## src/rtl/game_controller.sv

```systemverilog
// Reaction game controller: lights one random target LED per round, scores
// matching switch presses, and counts the game down on the 1 Hz tick.
module game_controller #(
    parameter int          GAME_SECONDS = 60,
    parameter int          ROUND_TICKS  = 3,
    parameter logic [15:0] LFSR_SEED    = 16'hACE1
) (
    input  logic        clk,
    input  logic        rst,
    input  logic        start,
    input  logic        tick,
    input  logic [15:0] sw,
    output logic [15:0] led,
    output logic [5:0]  timer_out,
    output logic [5:0]  score_out,
    output logic        game_over
);

    localparam logic [5:0] GAME_LEN   = 6'(GAME_SECONDS);
    localparam logic [3:0] ROUND_LAST = 4'(ROUND_TICKS - 1);

    typedef enum logic [2:0] {
        IDLE    = 3'd0,
        ARM     = 3'd1,
        TARGET  = 3'd2,
        RELEASE = 3'd3,
        DONE    = 3'd4
    } state_t;

    // Right-shifting Galois form of x^16 + x^14 + x^13 + x^11 + 1.
    function automatic logic [15:0] lfsr_next(input logic [15:0] v);
        if (v[0]) begin
            return (v >> 1) ^ 16'hB400;
        end else begin
            return v >> 1;
        end
    endfunction

    function automatic logic [3:0] pick_index(input logic [3:0] raw, input logic [3:0] prev);
        return (raw == prev) ? (raw + 4'd1) : raw;
    endfunction

    function automatic logic [15:0] one_hot(input logic [3:0] idx);
        return 16'd1 << idx;
    endfunction

    function automatic logic [5:0] sat_inc(input logic [5:0] v);
        return (v == 6'd63) ? v : (v + 6'd1);
    endfunction

    state_t      state_r, state_s;
    logic [15:0] led_r, led_s;
    logic [5:0]  timer_r, timer_s;
    logic [5:0]  score_r, score_s;
    logic        over_r, over_s;
    logic [3:0]  round_r, round_s;
    logic [3:0]  prev_r, prev_s;
    logic [15:0] lfsr_r;
    logic        start_q_r;
    logic        start_edge_r;
    logic [3:0]  new_idx_s;
    logic        hit_s;
    logic        last_tick_s;

    assign new_idx_s   = pick_index(lfsr_r[3:0], prev_r);
    assign hit_s       = (sw == led_r);
    assign last_tick_s = tick && (timer_r == 6'd1);

    assign led       = led_r;
    assign timer_out = timer_r;
    assign score_out = score_r;
    assign game_over = over_r;

    // Next-state and next-output decode for the game FSM.
    always_comb begin
        state_s = state_r;
        led_s   = led_r;
        timer_s = timer_r;
        score_s = score_r;
        over_s  = over_r;
        round_s = round_r;
        prev_s  = prev_r;
        case (state_r)
            IDLE: begin
                led_s   = 16'h0000;
                timer_s = GAME_LEN;
                score_s = 6'd0;
                over_s  = 1'b0;
                if (start_edge_r) begin
                    state_s = ARM;
                end else begin
                    state_s = IDLE;
                end
            end
            ARM: begin
                led_s   = 16'h0000;
                timer_s = GAME_LEN;
                score_s = 6'd0;
                over_s  = 1'b0;
                if (sw == 16'h0000) begin
                    state_s = TARGET;
                    led_s   = one_hot(new_idx_s);
                    prev_s  = new_idx_s;
                    round_s = 4'd0;
                end else begin
                    state_s = ARM;
                end
            end
            TARGET: begin
                if (tick) begin
                    timer_s = timer_r - 6'd1;
                end else begin
                    timer_s = timer_r;
                end
                // A hit on the final tick still counts before the game ends.
                if (hit_s) begin
                    score_s = sat_inc(score_r);
                end else begin
                    score_s = score_r;
                end
                if (last_tick_s) begin
                    state_s = DONE;
                    led_s   = 16'hFFFF;
                    timer_s = 6'd0;
                    over_s  = 1'b1;
                end else if (sw != 16'h0000) begin
                    state_s = RELEASE;
                    led_s   = 16'h0000;
                end else if (tick) begin
                    if (round_r == ROUND_LAST) begin
                        led_s   = one_hot(new_idx_s);
                        prev_s  = new_idx_s;
                        round_s = 4'd0;
                    end else begin
                        round_s = round_r + 4'd1;
                    end
                end else begin
                    state_s = TARGET;
                end
            end
            RELEASE: begin
                if (tick) begin
                    timer_s = timer_r - 6'd1;
                end else begin
                    timer_s = timer_r;
                end
                if (last_tick_s) begin
                    state_s = DONE;
                    led_s   = 16'hFFFF;
                    timer_s = 6'd0;
                    over_s  = 1'b1;
                end else if (sw == 16'h0000) begin
                    state_s = TARGET;
                    led_s   = one_hot(new_idx_s);
                    prev_s  = new_idx_s;
                    round_s = 4'd0;
                end else begin
                    state_s = RELEASE;
                end
            end
            DONE: begin
                led_s   = 16'hFFFF;
                timer_s = 6'd0;
                over_s  = 1'b1;
                if (start_edge_r) begin
                    state_s = ARM;
                    led_s   = 16'h0000;
                    timer_s = GAME_LEN;
                    score_s = 6'd0;
                    over_s  = 1'b0;
                end else begin
                    state_s = DONE;
                end
            end
            default: begin
                state_s = IDLE;
                led_s   = 16'h0000;
                timer_s = GAME_LEN;
                score_s = 6'd0;
                over_s  = 1'b0;
                round_s = 4'd0;
            end
        endcase
    end

    // State, output, LFSR and start-edge registers.
    always_ff @(posedge clk or negedge rst) begin
        if (!rst) begin
            state_r      <= IDLE;
            led_r        <= 16'h0000;
            timer_r      <= GAME_LEN;
            score_r      <= 6'd0;
            over_r       <= 1'b0;
            round_r      <= 4'd0;
            prev_r       <= 4'd0;
            lfsr_r       <= LFSR_SEED;
            start_q_r    <= 1'b0;
            start_edge_r <= 1'b0;
        end else begin
            state_r      <= state_s;
            led_r        <= led_s;
            timer_r      <= timer_s;
            score_r      <= score_s;
            over_r       <= over_s;
            round_r      <= round_s;
            prev_r       <= prev_s;
            lfsr_r       <= lfsr_next(lfsr_r);
            start_q_r    <= start;
            start_edge_r <= start & ~start_q_r;
        end
    end

endmodule

```

## config.mk

```make
export PLATFORM = asap7
export DESIGN_NAME = game_controller
export DESIGN_NICKNAME = d
export VERILOG_FILES = /design/src/rtl/game_controller.sv
export SDC_FILE = /design/constraint.sdc
export NUM_CORES = 1
export LEC_CHECK = 0
export BUFFER_PORTS_ARGS = -buffer_cell BUFx2_ASAP7_75t_R
export CORE_MARGIN = 2
export CORE_UTILIZATION = 52
export CORNER = TC
export CTS_CLUSTER_DIAMETER = 5
export CTS_CLUSTER_SIZE = 28
export DETAILED_ROUTE_END_ITERATION = 10
export HOLD_SLACK_MARGIN = 8.0
export PLACE_DENSITY = 0.77
export SLEW_MARGIN = 20
export SYNTH_ARGS = -nofsm -noshare
export SYNTH_HDL_FRONTEND = slang
export SYNTH_SLANG_ARGS = --single-unit
```

## constraint.sdc

```tcl
# times in ps, capacitances in fF
create_clock -name clk -period 315 [get_ports clk]
set_input_delay 0 -clock clk [delete_from_list [all_inputs] [get_ports clk]]
set_output_delay 0 -clock clk [all_outputs]
set_load 0.5 [all_outputs]
```

==> out/qor.yml, run 1 <==
outcome:
  status: "finished clean"
final_layout:
  multiInputGateArea_um2: 21.3
  stdcell_area_um2: 58.5
  area_delta_synth_final_pct: 25.6
  area.sequential_um2: 22.0
  antenna_cells: 0
  fill_cells: 449
  final_nets: 478
  layout-drive-gt1-share_pct: 38.9
yosys:
  netlist.area_leader.share_pct: 47.2
  yosysUniqueCellTypes: 36
  synth-warning-count: 1
  netlist_top_cells_area: "DFFASRHQNx1 47%, INVx1 4.9%, XNOR2x2 4.8%, XOR2x2 3.8%, OA21x2 3.5%"
  postSynth.asyncResetShare_pct: 100
  ys_seq_elements: 58
  syn_area_um2: 46.6
  ys_seq_area_share_pct: 47.2
  ys.flop_type: "DFFASRHQNx1"
  syn_avg_cell_area_um2: 0.149
  netlist_instances: 312
  synth_largest_area_cell: "DFFASRHQNx1"
drt:
  wl_um: 951
  wl_per_cell_um: 1.79
  drc_errors: 0
  dr_total_vias: 3476
  vias_per_cell: 6.55
  drt-initial-drc-count: 89
  drtPass1Iterations: 4
  ant_nets: 0
worst_setup_path:
  path_class: "register to register"
  r2r_setup_slack_ps: 9
  crit_path_end_kind: "register"
  cp_max_fo: 5
  worst_ep_arrival_time_ps: 351
  r2r_cells: 6
  startpoint_type: "register"
  r2r-start: "led[3]"
  cp.required_ps: 360
  regToRegEndpoint: "score_out[2]"
timing:
  finalCritPeriodShare_pct: 97.3
  fmax_mhz: 3260
  hold_violations: 0
  maxSlewViolCount: 0
  fin_crit_ps: 306
  slew_headroom_pct: 49.8
  fin_skew_ps: 7.16
  worstMarginPinSlew_ps: 160
  whs_ps: 12.7
  rsz0062_at_grt: "no"
  tns_ps: 0
  finalSetupViolCount: 0
clock_network:
  htree_levels: 3
  path_clk_slew_ps: 37
  cts_buffers: 9
  cts_tree: "done"
  cts_root_buf: "BUFx2"
  clock_sinks: 58
  cts_buffer_depth: 2
  clkLatencyLatePin_ps: 64
die:
  io_pins: 49
  die_x_um: 13.5
  start_util_pct: 54.0
  die-area_um2: 181
  rows: 34
  die_y_um: 13.5
  fp.coreArea_um2: 86.3
min_path:
  hold_class: "input pin to async pin"
global_route:
  grt_pass1_wl_mm: 1.55
  overflow: 0
  globalRouteTotalUtil_pct: 6.48
  grt_max_degree: 32
  grt_pass1_vias: 3130
run:
  drv_cap: 0
pwr:
  p_leak_nw: 45.5
  ir_drop_uv: 4140
  powerDensity_nw_per_um2: 13500
  power_w: 0.000788
placement:
  placed_area_um2: 55.8
  dp_hpwl_um: 727
  place_congestion: 0.577
  portBuffers: 48
==> worst max path at each step <==
stage                               to    startpoint  cells past startpoint  slack (ps)
after floorplan           score_out[2]        led[3]                      6           3
after global placement    score_out[2]        led[8]                      6           2
after detailed placement  score_out[2]       led[12]                      6          -1
after CTS                       led[9]  timer_out[2]                      6           3
after global routing            led[1]  timer_out[2]                      6           2
final                     score_out[2]        led[3]                      6           9
==> cell families after synthesis <==
group           Yosys count  synth area share [%]
simple gates             92                  18.6
other cells               1                0.0939
xor+xnor                 25                  8.60
buf+inv                  64                  7.10
compound gates           72                  18.4
flops                    58                  47.2
==> layout by cell type, fill, tap and decap left out, types with 5 or more instances in the layout <==
cell type	synthesis	final
BUFx2	5	70
DFFASRHQNx1	58	58
TIEHIx1	1	58
INVx1	52	50
BUFx3	4	28
OA21x2	16	16
AO21x1	15	15
AND3x1	15	15
NOR2x1	14	14
XNOR2x2	14	14
AND2x2	12	12
XOR2x2	11	11
OR3x1	11	11
NAND2x1	11	11
OR4x1	10	10
AO221x1	10	10
AOI21x1	7	7
OR5x1	6	6
OAI22x1	5	5
OAI21x1	5	5
AO221x2	5	5
==> synth_stat cells, drive strengths merged (2+ instances only) <==
cell type,instances
OAI21,5
BUF,11
XNOR2,14
OR2,4
OR5,7
OR4,10
AO32,2
AND3,16
NOR2,14
INV,53
AND4,3
DFFASRHQN,58
OA21,16
OAI22,5
OA211,4
XOR2,11
NAND2,12
AO21,15
AOI21,7
AO221,15
OR3,11
AND2,14
==> metrics by stage <==
step	instances	utilization, %	setup WS (ps)
5_1_grt	531	67.8	1.61
6_report	531	67.8	8.58
2_1_floorplan	369	-	3.12
4_1_cts	528	67.5	3.28
3_5_place_dp	499	64.7	-1.06
3_3_place_gp	499	64.7	2.47
==> power by group <==
part / internal [W] / switching [W]
sequential: 0.000232 / 0.0000399
clock: 0.0000409 / 0.0000945
combinational: 0.000203 / 0.000177
total: 0.000476 / 0.000312
==> layout make-up <==
| class | instances | area share (%) |
|---|---|---|
| clock buffers | 9 | 1.12 |
| clock inverters | 7 | 1.44 |
| inverters | 53 | 4.04 |
| multi-input cells | 189 | 36.3 |
| flip-flops and latches | 58 | 37.6 |
| well taps | 68 | 3.39 |
| tie cells | 58 | 4.33 |
| repair buffers | 89 | 11.8 |
==> per-layer routing <==
layer / wire, um / track usage (%) / part of all wire (%)
M2: 365 / 15.1 / 38
M5: 31 / 2.30 / 3.3
M3: 454 / 12.7 / 48
M4: 100 / 1.55 / 11
M6: 0 / 0 / 0
M7: 0 / 0 / 0
==> registers in the layout (all words and copies together) (netlist names) <==
register and cells:
start_edge_r 1, round_r 4, game_over 1, prev_r 4, start_q_r 1, state_r 3, timer_out 6, score_out 6
lfsr_r 16, led 16
==> timing repair <==
action | CTS | global route
cloned | 0 | 0
setup buffers | 1 | 2
hold buffers | 12 | 1
endpoints found under the hold margin | 38 | 1
resized for setup | 0 | 1
setup endpoints to repair | 1 | 16
pin swaps | 2 | 3
==> critical path: stages (launching register included) <==
cell,delay (ps)
DFFASRHQNx1,78
AND2x2,29
OR4x1,36
OR5x1,50
OR3x1,43
OR4x1,42
OAI21x1,10
(Power assumes the default switching activity.)
==> run 2, diff against run 1 <==
==> constraint.sdc (replaced) <==
# times in ps, capacitances in fF
create_clock -name clk -period 315 [get_ports clk]
set_input_delay 31.5 -clock clk [delete_from_list [all_inputs] [get_ports clk]]
set_output_delay 31.5 -clock clk [all_outputs]
set_load 0.5 [all_outputs]
==> out/qor.yml, run 2 (synthesis gave the netlist of run 1 again) <==
outcome:
  status: "finished clean"
drt:
  ant_nets: 0
  drc_errors: 0
  wl_m4_um: 83
  drtPass1Iterations: 4
  dr_total_vias: 3418
  wl_m3_um: 454
  wl_per_cell_um: 1.77
  vias_per_cell: 6.47
  wl_um: 936
  drt-initial-drc-count: 116
  m2Wirelength_um: 368
die:
  die_x_um: 13.5
  start_util_pct: 54.0
  die_y_um: 13.5
  io_pins: 49
  rows: 34
  fp.coreArea_um2: 86.3
  die-area_um2: 181
timing:
  whs_ps: 16.4
  finalSetupViolCount: 0
  rsz0062_at_grt: "yes"
  worstMarginPinSlew_ps: 89.3
  hold_violations: 0
  fmax_mhz: 3240
  fin_crit_ps: 308
  slew_headroom_pct: 72.1
  maxSlewViolCount: 0
  finalCritPeriodShare_pct: 97.8
  fin_skew_ps: 7.34
pwr:
  power_w: 0.000809
  p_leak_nw: 46.9
  powerDensity_nw_per_um2: 13800
  ir_drop_uv: 3960
placement:
  portBuffers: 48
  dp_hpwl_um: 741
  place_congestion: 0.580
  dp.cells: 505
worst_setup_path:
  cp_max_fo: 4
  max_stage_delay_ps: 77
  worst_ep_arrival_time_ps: 355
  crit_buf_inv: 1
  path_cells: "AND2x2, OR4x1, OR5x1, OR3x1, BUFx3, OA21x2, NOR2x1"
  cp.required_ps: 362
  path_class: "register to register"
  startpoint_type: "register"
  crit_path_end_kind: "register"
  cp_slowest_cell: "DFFASRHQNx1"
  cp_top_family: "simple AND/OR/NAND/NOR gates"
global_route:
  gr-usage-m4_pct: 1.70
  grt_pass1_wl_mm: 1.53
  overflow: 0
  grt_busiest_layer: "M2"
  grt_pass1_vias: 3160
  globalRouteTotalUtil_pct: 6.40
  grt_util_m3_pct: 12.6
  grt_max_degree: 59
  grtUsagem2_pct: 14.8
run:
  drv_cap: 0
final_layout:
  final_cell_mix: "63 x BUFx2, 58 x DFFASRHQNx1, 58 x TIEHIx1, 50 x INVx1, 30 x BUFx3"
  fill_cells: 451
  final_nets: 475
  final_cells: 528
  mostFrequentLayoutCell: "BUFx2"
  layout-drive-gt1-share_pct: 38.7
  area_delta_synth_final_pct: 26.3
  antenna_cells: 0
clock_network:
  cts_buffer_depth: 2
  cts_buffers: 9
  clock_sinks: 58
  cts_root_buf: "BUFx2"
  path_clk_slew_ps: 33
  htree_levels: 3
  cts_tree: "done"
  clkLatencyLatePin_ps: 64
min_path:
  hold_class: "input pin to register"
## run 2: cell types whose count changed in the layout (fill, tap and decap cells not counted)
cell / change
INVx4: +3
BUFx10: +3
AND5x2: +1
AND5x1: -1
INVx5: -3
BUFx8: +1
INVx3: -3
BUFx6f: +1
INVx6: +1
CKINVDCx5p33: -1
BUFx2: -7
BUFx3: +2
## run 2: final cells by class
class	count	area, um2	share of cell area (%)
Clock buffer	12	1.24	2.11
Clock inverter	4	0.379	0.644
Inverter	53	2.36	4.01
Multi-Input combinational cell	189	21.4	36.4
Sequential cell	58	22.0	37.4
Tap cell	68	1.98	3.37
Tie cell	58	2.54	4.31
Timing Repair Buffer	86	6.91	11.7
## run 2: layer usage
metal | share of wire, % | vias to the layer above
M3 | 49 | 180
M1 | - | 1297
M6 | 0 | 0
M7 | 0 | -
M2 | 39 | 1910
M4 | 8.9 | 31
M5 | 3.1 | 0
## run 2: path summary, 6_finish.rpt
check | startpoint | end | slack, ps | cells past startpoint
max | led[3] | score_out[1] | 7 | 7
min | start | start_q_r | 16 | 4
max reg2reg | led[3] | score_out[1] | 7 | 7
min reg2reg | lfsr_r[5] | lfsr_r[4] | 41 | 1
max in group asynchronous | rst | lfsr_r[5] | 220 | 5
min in group asynchronous | rst | led[5] | 24 | 5
## run 2: through the flow
| stage | setup WS (ps) | instance area (um2) | util (%) | TNS, ps |
|---|---|---|---|---|
| 2_1_floorplan | 3.12 | 49.1 | - | 0 |
| 3_3_place_gp | 7.97 | 56.5 | 65.5 | 0 |
| 3_5_place_dp | 5.51 | 56.5 | 65.5 | 0 |
| 4_1_cts | 0.00855 | 58.5 | 67.8 | 0 |
| 5_1_grt | -0.772 | 58.8 | 68.2 | -0.772 |
| 6_report | 6.78 | 58.8 | 68.2 | 0 |
## run 2: worst register-to-register path, delay by kind of cell (launching register included)
| family | cells | stage delay, ps |
|---|---|---|
| buffers and inverters | 1 | 25 |
| flip-flops | 1 | 77 |
| AO/OA/AOI/OAI | 1 | 24 |
| AND/OR/NAND/NOR | 5 | 169 |
## run 2: report_power, final
| part | switching (W) | internal, W | total [W] |
|---|---|---|---|
| Sequential | 0.0000432 | 0.000233 | 0.000276 |
| Combinational | 0.000174 | 0.000200 | 0.000374 |
| Clock | 0.0000874 | 0.0000722 | 0.000160 |
| Total | 0.000304 | 0.000505 | 0.000809 |
## run 2: what timing repair did
action,in CTS,in global routing
hold endpoints to repair,60,1
hold buffers,5,1
pin swaps,0,4
gates resized for setup,1,1
setup buffers,0,1
setup endpoints to repair,1,4
